**src/rtl/instr_fetch.sv**
```systemverilog
// instr_fetch: MIPS instruction fetch stage.
// Holds the program counter and fetches one instruction word per instruction
// over a variable-latency req/ack memory port. The word is held stable on
// instr for the decoder. The next PC is taken from the decoder's
// dobranch/dojump results, and the stage counts retired instructions.
//
// Ports:
//   clk          system clock, rising edge
//   reset        asynchronous active-high reset
//   imem_req     fetch request, high exactly while fetching
//   imem_addr    byte address of the word being fetched (equals pc)
//   imem_ack     memory returns valid data this cycle
//   imem_rdata   instruction word from memory
//   instr        registered instruction word for the decoder
//   instr_valid  instr is valid and being executed
//   pc           address of the current instruction
//   advance      datapath completes the current instruction at this edge
//   dobranch     take the PC-relative branch
//   dojump       take the absolute jump (has priority over dobranch)
//   retired      count of completed instructions (wraps)
module instr_fetch #(
  parameter logic [31:0] RESET_PC = 32'h0000_0000
) (
  input  logic        clk,
  input  logic        reset,
  output logic        imem_req,
  output logic [31:0] imem_addr,
  input  logic        imem_ack,
  input  logic [31:0] imem_rdata,
  output logic [31:0] instr,
  output logic        instr_valid,
  output logic [31:0] pc,
  input  logic        advance,
  input  logic        dobranch,
  input  logic        dojump,
  output logic [31:0] retired
);

  localparam int unsigned XLEN = 32;

  typedef enum logic {
    FETCH = 1'b0,
    HOLD  = 1'b1
  } state_t;

  state_t state;

  logic [XLEN-1:0] pc4;
  logic [XLEN-1:0] branch_off;
  logic [XLEN-1:0] branch_target;
  logic [XLEN-1:0] jump_target;
  logic [XLEN-1:0] next_pc;

  // Next-PC candidates, all derived from registered pc and instr only.
  assign pc4           = pc + XLEN'(4);
  assign branch_off    = {{14{instr[15]}}, instr[15:0], 2'b00};
  assign branch_target = pc4 + branch_off;
  assign jump_target   = {pc4[31:28], instr[25:0], 2'b00};

  // Jump wins over branch when both are asserted.
  always_comb begin
    next_pc = pc4;
    if (dojump) begin
      next_pc = jump_target;
    end else if (dobranch) begin
      next_pc = branch_target;
    end
  end

  // The address bus is the PC itself, so it stays stable until ack.
  assign imem_addr = pc;

  // Fetch/hold sequencer with registered status outputs.
  always_ff @(posedge clk or posedge reset) begin
    if (reset) begin
      state       <= FETCH;
      imem_req    <= 1'b1;
      instr_valid <= 1'b0;
      pc          <= RESET_PC;
      instr       <= '0;
      retired     <= '0;
    end else begin
      case (state)
        FETCH: begin
          // rdata is only looked at when the request is acknowledged.
          if (imem_ack) begin
            instr       <= imem_rdata;
            state       <= HOLD;
            imem_req    <= 1'b0;
            instr_valid <= 1'b1;
          end
        end
        HOLD: begin
          if (advance) begin
            pc          <= next_pc;
            retired     <= retired + XLEN'(1);
            state       <= FETCH;
            imem_req    <= 1'b1;
            instr_valid <= 1'b0;
          end
        end
        default: begin
          state       <= FETCH;
          imem_req    <= 1'b1;
          instr_valid <= 1'b0;
        end
      endcase
    end
  end

endmodule
```
**config.mk**
```make
export PLATFORM = ihp-sg13g2
export DESIGN_NAME = instr_fetch
export DESIGN_NICKNAME = d
export VERILOG_FILES = /design/src/rtl/instr_fetch.sv
export SDC_FILE = /design/constraint.sdc
export NUM_CORES = 1
export LEC_CHECK = 0
export BUFFER_PORTS_ARGS = -buffer_cell sg13g2_buf_4
export CORE_MARGIN = 25
export CORE_UTILIZATION = 45
export CTS_CLUSTER_DIAMETER = 50
export DETAILED_ROUTE_END_ITERATION = 7
export GPL_ROUTABILITY_DRIVEN = 1
export PLACE_DENSITY = 0.67
export SLEW_MARGIN = 20
export SYNTH_ARGS = -nofsm -noshare
export SYNTH_HDL_FRONTEND = slang
export SYNTH_SLANG_ARGS = --single-unit
```
**constraint.sdc**
```tcl
create_clock -name clk -period 3.1 [get_ports clk]
set_clock_uncertainty 0.15 [all_clocks]
set_input_delay 0.31 -clock clk [delete_from_list [all_inputs] [get_ports clk]]
set_output_delay 0.31 -clock clk [all_outputs]
set_load 0.02 [all_outputs]
```
==> results of run 1 <==
## power by group through the flow
stage                     registers [µW]  clock network, µW  logic, µW
final                               2260               1200       2570
after global routing                2300               1270       2820
after CTS                           2260               1220       2560
after detailed placement            2280                  0       2550
after global placement              2270                  0       2530
after floorplan                     2340                  0       1610
## through the flow
stage,setup WS (ps),hold WS (ps),std cells,util [%]
2_1_floorplan,232.7,141.9,962,-
3_3_place_gp,194.5,133.1,1121,53.54
3_5_place_dp,157.5,126.4,1121,53.54
4_1_cts,159.7,1.326,1153,56.38
5_1_grt,-13.15,6.174,1163,56.75
6_report,179.6,22.50,1163,56.75
## cell usage in the layout (no fill, tap or decap), types with 20 or more instances in the layout
cell type  Yosys  final
nor3_1        20     20
inv_1         42     57
xor2_1        21     21
and2_1        22     22
buf_1        102    123
nand4_1       21     21
nand3_1       35     35
dfrbpq_1      97     96
mux2_1        46     46
a21o_1        23     23
o21ai_1      100    100
a221oi_1      21     21
xnor2_1       52     52
buf_4          6    166
a22oi_1       30     30
nor2_1        72     72
nand2_1       83     83
a21oi_1       43     43
## worst min-delay path: cells and delay by family
family          cells  cell delay (ps)
buf+inv             1               60
compound gates      1               40
simple gates        1               30
## final timing paths
check | cells past startpoint | slack [ps] | endpoint
worst max-delay path | 16 | 180 | imem_addr[31]
worst min-delay path | 3 | 20 | instr[13]
worst max register to register | 16 | 180 | imem_addr[31]
worst min register to register | 1 | 130 | retired[31]
max in group asynchronous | 5 | 1830 | imem_addr[14]
min in group asynchronous | 2 | 140 | retired[17]
## flip-flops by register name, summed over array words and instances, names as in the netlist
signal and flops:
instr 32, imem_addr 30, instr_valid 1, retired 32, imem_req 1, state 1
## kinds of logic after synthesis
group	after synthesis	share of synthesized area, %
simple gates	360	24.82
compound gates	217	16.51
buf+inv	165	9.190
flops	97	35.34
xor+xnor	73	7.881
mux	46	6.208
other cells	1	0.05398
## cell type report
class | count | area (µm²)
clock inverters | 15 | 81.65
repair buffers | 292 | 3329
fillers | 1663 | 12680
multi-input cells | 696 | 7463
clock buffers | 17 | 749.3
tie cells | 4 | 29.03
inverters | 42 | 228.6
flip-flops and latches | 97 | 4754
## per-layer routing
metal	vias up	wire [µm]	part of all wire (%)	global-route usage [%]
Metal5	-	9	0.028	0
Metal2	3352	16820	52	21.21
Metal3	158	14830	46	14.36
Metal4	2	859	2.6	0.1432
Metal1	3764	-	-	-
## repair_timing
action                                  4_1_cts  5_1_grt
gates resized for setup                       0        5
setup buffers                                 0       10
endpoints found under the setup margin        0        8
hold buffers                                  0        0
==> summary.txt, run 1 <==
Worst hold path
  • Hold_sp: imem_rdata[13]
  • Hold Crit Class: in2reg

Yosys
  • Synthesized flop and latch total: 97
  • Most common cell in the netlist: buf_1
  • Post-synthesis sequential area ratio: 35.34%
  • Yosys warns: 1
  • Yosys top cell by area: dfrbpq_1
  • Post-synthesis average cell area: 14.02 µm²
  • Synth area leaders: dfrbpq_1 35%, o21ai_1 6.7%, mux2_1 6.2%
  • Synthesized instance count: 959
  • Mapped cell area: 13450 µm²
  • Top cell type's share of synthesized area: 35.34%
  • Post-synth cell types: 37
  • Most used DFF post-synth: dfrbpq_1
  • Post-synth top cells: 102 x buf_1, 100 x o21ai_1, 97 x dfrbpq_1

GRT
  • Aggregate global routing overflow: 0
  • Largest net degree at the start of global routing: 17
  • Initial antenna violation count: 0
  • Total Routing Usage GR: 8.747%
  • First-pass GRT wire length: 50210 µm
  • Vias in the first global route: 7404

Setup path
  • Crit-path slowest cell: and4_1
  • Worst Path Max Fanout: 7
  • Worst Path Required: 3130 ps
  • Startpoint types: flop
  • CP arrival: 2950 ps
  • Most numerous cell on the critical path: o21ai_1
  • Crit end category: flop
  • CP bufs+invs: 2
  • Crit-path leading delay family: compound AO/OA/AOI/OAI gates
  • Reg2reg start: imem_addr[6]
  • CP cell instances: buf_1, and4_1, nand3_1, buf_4, xnor2_1, xnor2_1, nand4_1, o21ai_1, a21oi_1, o21ai_1, a21oi_1, o21ai_1, a21oi_1, mux2_1, o21ai_1, xnor2_1
  • CP peak stage delay: 240 ps
  • Crit Path Category: reg2reg
  • CP startpoint: imem_addr[6]

Power
  • Internal power: 3970 µW
  • Sw frac: 34.20%
  • Comb power frac: 42.7%
  • P_sw: 2064 µW
  • Clock power share: 19.9%
  • Pwr/cell area: 362.7 nW/µm²
  • Flop pwr share: 37.5%
  • Peak VDD IR: 0.009999 V
  • Leak Pwr: 0.8959 µW
  • Total power: 6034 µW

STA
  • Worst-Margin Slew: 387.1 ps
  • Final Hold Violating Endpoints: 0
  • Final Max Slew Viols: 0
  • Setup TNS: 0 ps
  • Final-report setup violation count: 0
  • Minimum clock period: 2920 ps
  • Slew Limit Headroom: 84.56%
  • Max-fanout violation count: 1
  • Period utilization: 94.21%
  • Fmax: 342.4 MHz

Layout
  • Layout area overhead: 23.71%
  • Fin area: 16630 µm²
  • Diodes inserted: 0
  • Nets: 1188
  • Share of cells above drive strength 1: 17.45%

Detailed routing
  • Average wire per standard cell: 27.96 µm
  • # DRC: 0
  • Avg Vias per Cell: 6.256
  • Detailed router's first-iteration violation count: 446
  • DR pass1 iterations: 4
  • Post-route ant nets: 0
  • Detailed-route via count: 7276
  • Final WL: 32510 µm

Clocking
  • Clk slew on worst S/H paths: 30 ps
  • Clock latency on the worst-skew pair: 300 ps
  • H-Tree Depth: 4
  • TritonCTS clock tree: built
  • CTS sink cnt: 97
  • CTS buffer count: 17
  • Maximum clock path buffer count: 2
  • Root buffer cell: buf_8

Floorplan
  • Initial Util: 45.87%
  • Tap cell count: 0
  • Core Region: 29310 µm²
  • Rows: 45
  • Die Footprint: 49670 µm²
  • Die H: 222.9 µm
  • Die Wd: 222.9 µm
  • Num ports: 168

Place
  • Placer Congestion: 0.5423
  • Post-DP Area: 15690 µm²
  • Detail Placement HPWL: 26460 µm
  • Input/output buffers: 163

Outcome
  • Failing checks: fanout limit
  • Status: finished, violations left

Flow run
  • Max cap viols: 0
Note: power is estimated with default switching activity, not from simulation.
==> inputs of run 2 (changes only) <==
--- a/config.mk
+++ b/config.mk
@@ -13,4 +13,5 @@
 export GPL_ROUTABILITY_DRIVEN = 1
 export PLACE_DENSITY = 0.67
+export SETUP_SLACK_MARGIN = 0.02
 export SLEW_MARGIN = 20
 export SYNTH_ARGS = -nofsm -noshare
==> constraint.sdc (replaced) <==
create_clock -name clk -period 3.1 [get_ports clk]
set_clock_uncertainty 0.15 [all_clocks]
set_input_delay 0.465 -clock clk [delete_from_list [all_inputs] [get_ports clk]]
set_output_delay 0.465 -clock clk [all_outputs]
set_load 0.02 [all_outputs]
==> run 2 against run 1 <==
The run still ends with fanout limit unresolved. Critical endpoint is now imem_addr[25]. Critical path depth grew 2. Worst setup slack lost 16 ps. Maximum frequency shrank 0.54%. First-iteration DRC count shrank 29%. Non-clock buffer count grew 3.
==> summary.txt, run 2 (synthesis results as in run 1) <==
STA
  • RSZ-0062 raised after global routing: no
  • Final Hold Violating Endpoints: 0
  • Final-report setup violation count: 0
  • Slew Limit Headroom: 85.79%
  • Minimum clock period: 2936 ps
  • Max-fanout violation count: 1
  • Final hold slack: 132.0 ps
  • Final Max Slew Viols: 0
  • Worst-Margin Slew: 356.2 ps
  • Setup TNS: 0 ps
  • Period utilization: 94.71%
  • Fmax: 340.6 MHz

Setup path
  • CP cell instances: buf_1, and4_1, nand3_1, buf_1, mux2_1, mux2_1, nor2_1, a221oi_1, a21o_1, a21o_1, nand3_1, buf_1, buf_1, nor2_1, o21ai_1, o21ai_1, mux2_1, a221oi_1
  • CP startpoint: imem_addr[5]
  • CP peak stage delay: 240 ps
  • Last element of the critical path: imem_addr[25]
  • Reg-to-reg slack, setup: 160 ps
  • Levels on crit path: 18
  • R2r worst-path depth: 18
  • Worst Path Required: 3110 ps
  • Crit Path Category: reg2reg
  • Most numerous cell on the critical path: buf_1
  • Worst r2r dst: imem_addr[25]
  • Crit-path leading delay family: compound AO/OA/AOI/OAI gates
  • CP arrival: 2950 ps
  • Crit-path slowest cell: and4_1
  • Reg2reg start: imem_addr[5]
  • Crit end category: flop
  • Worst Path Max Fanout: 6
  • CP bufs+invs: 4
  • Startpoint types: flop

Detailed routing
  • Avg Vias per Cell: 6.167
  • DR pass1 iterations: 4
  • Metal3 Routed Length: 14530 µm
  • WL Metal2: 16590 µm
  • Final WL: 32160 µm
  • Average wire per standard cell: 27.58 µm
  • # DRC: 0
  • Detailed-route via count: 7191
  • Detailed router's first-iteration violation count: 317
  • Metal4 wire len: 1035 µm
  • Post-route ant nets: 0

Floorplan
  • Initial Util: 45.87%
  • Die Wd: 222.9 µm
  • Die H: 222.9 µm
  • Core Region: 29310 µm²
  • Num ports: 168
  • Tap cell count: 0
  • Die Footprint: 49670 µm²
  • Rows: 45

Clocking
  • TritonCTS clock tree: built
  • Hold buffer count at CTS: 0
  • CTS sink cnt: 97
  • Clock latency on the worst-skew pair: 300 ps
  • CTS buffer count: 17
  • Maximum clock path buffer count: 2
  • Clk slew on worst S/H paths: 30 ps
  • Root buffer cell: buf_8
  • H-Tree Depth: 4

Power
  • Internal power: 3966 µW
  • Leak Pwr: 0.8940 µW
  • Clock power share: 19.8%
  • P_sw: 2050 µW
  • Flop pwr share: 37.6%
  • Comb power frac: 42.6%
  • Pwr/cell area: 360.9 nW/µm²
  • Peak VDD IR: 0.01056 V
  • Sw frac: 34.07%

Layout
  • Most frequent cells in the layout: 164 x buf_4, 123 x buf_1, 100 x o21ai_1
  • Area of the multi-input gates: 7470 µm²
  • Share of cells above drive strength 1: 17.67%
  • Most common cell after layout, fill and taps aside: buf_4
  • Layout Cells excl Fill: 1166
  • Diodes inserted: 0
  • Layout fillers: 1667
  • Sequential cell area: 4752 µm²
  • Final core occ: 56.87%
  • Layout area overhead: 23.98%
  • Nets: 1191

Outcome
  • Failing checks: fanout limit
  • Status: finished, violations left

Flow run
  • Max cap viols: 0

Place
  • Placer Congestion: 0.5418
  • Input/output buffers: 163
  • Detail Placement HPWL: 26220 µm
  • Inst Count DP: 1119

GRT
  • Total Routing Usage GR: 8.601%
  • First-pass GRT wire length: 49240 µm
  • Aggregate global routing overflow: 0
  • Vias in the first global route: 7202
  • Initial antenna violation count: 0
  • Largest net degree at the start of global routing: 17

Worst hold path
  • Hold_sp: retired[31]
  • Hold Crit Class: reg2reg
==> run 2: cell types whose count changed in the layout (fill, tap and decap cells not counted), sizes merged <==
cell | before | now
buf | 309 | 312
==> run 2: layer usage <==
metal / part of all wire [%] / track usage (%)
Metal2: 52 / 20.94
Metal3: 45 / 14.09
Metal4: 3.2 / 0.08947
Metal5: 0 / 0
==> run 2: layout make-up <==
type | instances | area share (%)
multi-input cells | 696 | 44.81
flip-flops and latches | 97 | 28.50
repair buffers | 295 | 20.16
clock buffers | 17 | 4.495
inverters | 42 | 1.371
clock inverters | 15 | 0.4898
tie cells | 4 | 0.1741
==> run 2: worst register-to-register path, delay by kind of cell, from the launching register on <==
| kind | cells | stage delay [ps] |
|---|---|---|
| AND/OR/NAND/NOR | 5 | 720 |
| AO/OA/AOI/OAI | 6 | 810 |
| flip-flops | 1 | 230 |
| buffers and inverters | 4 | 460 |
| multiplexers | 3 | 440 |
==> run 2: how the worst min path moves through the flow <==
stage | slack (ps) | cells past startpoint | to
after floorplan | 140 | 1 | imem_req
after global placement | 130 | 1 | retired[14]
after detailed placement | 130 | 1 | retired[31]
after CTS | 140 | 1 | retired[31]
after global routing | 140 | 1 | retired[31]
final | 130 | 1 | retired[31]
==> run 2: stage by stage <==
stage | cell area (µm²) | power, µW | setup WS (ps)
2_1_floorplan | 13470 | 3949 | 77.70
3_3_place_gp | 15680 | 4784 | 101.3
3_5_place_dp | 15680 | 4817 | 71.44
4_1_cts | 16510 | 6033 | 172.2
5_1_grt | 16670 | 6370 | 18.89
6_report | 16670 | 6017 | 163.9
==> run 2: power by group through the flow <==
stage          sequential (µW)  combinational, µW  clock (µW)
6_report                  2260               2560        1190
5_1_grt                   2300               2800        1270
4_1_cts                   2270               2550        1220
3_5_place_dp              2280               2540           0
3_3_place_gp              2280               2510           0
2_1_floorplan             2340               1610           0
==> run 2: repair_timing <==
item,CTS,global route
gates resized for setup,0,6
setup buffers,0,15
endpoints found under the setup margin,0,10
==> inputs of run 3 (changes only) <==
Clock period 3.1 ns to 3.2 ns, I/O delays scaled along.
==> run 3 against run 2 <==
The flow still finishes with violations (fanout limit). Largest cell class unchanged. Critical endpoint is now imem_addr[21]. Wire length fell by 0.40%. Clock power about the same. Non-clock buffer count down 18. Critical path type unchanged. Power shrank 3.4%. Hold slack worse by 2.0 ps.
==> summary.txt, run 3 (synthesis results as in run 1) <==
Outcome
  • Status: finished, violations left
  • Failing checks: fanout limit

Setup path
  • Crit-path slowest cell: and4_1
  • Crit Path Category: reg2reg
  • CP peak stage delay: 290 ps
  • Worst Path Max Fanout: 8
  • Crit-path leading delay family: compound AO/OA/AOI/OAI gates
  • Startpoint types: flop
  • CP arrival: 2940 ps
  • CP bufs+invs: 0
  • Worst Path Required: 3210 ps
  • Crit end category: flop
  • CP cell instances: and4_1, nand3_1, a221oi_1, a21o_1, nand3b_1, a221oi_1, a21o_1, a21o_1, nand3_1, o21ai_1, nand3_1, o21ai_1, mux2_1, a221oi_1

Detailed routing
  • Detailed router's first-iteration violation count: 417
  • # DRC: 0
  • Final WL: 32030 µm
  • Avg Vias per Cell: 6.187
  • DR pass1 iterations: 5
  • Average wire per standard cell: 27.90 µm
  • Post-route ant nets: 0
  • Detailed-route via count: 7103

Clocking
  • Clk slew on worst S/H paths: 30 ps
  • Root buffer cell: buf_8
  • CTS sink cnt: 97
  • TritonCTS clock tree: built
  • Post-CTS sizing: 0
  • Hold buffer count at CTS: 0
  • H-Tree Depth: 4
  • Clock latency on the worst-skew pair: 300 ps
  • Maximum clock path buffer count: 2
  • CTS buffer count: 17

Power
  • Leak Pwr: 0.9078 µW
  • Peak VDD IR: 0.005666 V
  • Pwr/cell area: 352.5 nW/µm²

STA
  • Period utilization: 91.74%
  • Final Hold Violating Endpoints: 0
  • Minimum clock period: 2936 ps
  • Worst-Margin Slew: 337.7 ps
  • Max-fanout violation count: 1
  • RSZ-0062 raised after global routing: no
  • Setup TNS: 0 ps
  • Fmax: 340.6 MHz
  • Final Max Slew Viols: 0
  • Final-report setup violation count: 0
  • Slew Limit Headroom: 86.53%

Layout
  • Layout area overhead: 22.66%
  • Share of cells above drive strength 1: 17.33%
  • Most common cell after layout, fill and taps aside: buf_4
  • Diodes inserted: 0
  • Final core occ: 56.27%
  • Fin area: 16490 µm²
  • Sequential cell area: 4752 µm²
  • Layout fillers: 1646
  • Nets: 1173
  • Most frequent cells in the layout: 163 x buf_4, 110 x buf_1, 100 x o21ai_1
  • Area of the multi-input gates: 7452 µm²

GRT
  • Aggregate global routing overflow: 0
  • Vias in the first global route: 7357
  • Metal3 usage: 14.46%
  • Most Crowded Layer GR: Metal2
  • Total Routing Usage GR: 8.747%
  • GR Util Metal2: 20.92%
  • Metal4 Resource Use GR: 0.3042%
  • Largest net degree at the start of global routing: 17
  • Initial antenna violation count: 0
  • First-pass GRT wire length: 50050 µm

Flow run
  • Max cap viols: 0

Floorplan
  • Die Footprint: 49670 µm²
  • Num ports: 168
  • Rows: 45
  • Tap cell count: 0
  • Core Region: 29310 µm²
  • Die H: 222.9 µm
  • Die Wd: 222.9 µm
  • Initial Util: 45.87%

Worst hold path
  • Hold Crit Class: reg2reg

Place
  • Post-DP Area: 15650 µm²
  • Detail Placement HPWL: 25890 µm
  • Placer Congestion: 0.5406
  • Input/output buffers: 163
[run 3: changes by cell type in the layout (fill, tap and decap cells not counted), sizes merged]
cell	delta
buf	-18
[run 3: cell type report]
cell class | instances | area share, %
clock buffers | 17 | 4.543
clock inverters | 15 | 0.4950
inverters | 42 | 1.386
multi-input cells | 696 | 45.18
flip-flops and latches | 97 | 28.81
tie cells | 4 | 0.1760
repair buffers | 277 | 19.41
[run 3: path summary, 6_finish.rpt]
kind	startpoint	to	slack [ps]	cells past startpoint
max in group asynchronous	reset	imem_addr[17]	1890	5
worst max-delay path	imem_addr[3]	imem_addr[21]	260	14
worst max register to register	imem_addr[3]	imem_addr[21]	260	14
worst min register to register	retired[31]	retired[31]	130	1
min in group asynchronous	reset	retired[18]	340	2
worst min-delay path	retired[31]	retired[31]	130	1
[run 3: layer usage]
layer   vias up  wire length (µm)
Metal1     3740                 -
Metal2     3206             16460
Metal3      155             14430
Metal4        2              1133
Metal5        -                 2
[run 3: worst reg2reg max path: cells and delay by family (launching register included)]
kind	cells	stage delay, ps
flip-flops	1	280
AND/OR/NAND/NOR	5	960
AO/OA/AOI/OAI	8	1220
multiplexers	1	190
[run 3: per-stage QoR]
step                cells  hold WS (ps)  total power, µW  setup WS [ps]
floorplan             962         141.9             3826          162.7
global placement     1115         128.5             4634          124.1
detailed placement   1115         125.5             4663          87.67
CTS                  1147         135.1             5845          299.5
global route         1148         153.4             6171          37.93
finish               1148         130.0             5814          264.3
[run 3: power by group]
part           switching [µW]  internal (µW)
Combinational            1360           1080
Clock                     394            763
Sequential                230           1990
Total                    1980           3830
[run 3: timing repair]
item | 4_1_cts | 5_1_grt
setup endpoints to repair | 0 | 1
hold endpoints to repair | 0 | 0
setup buffers | 0 | 1
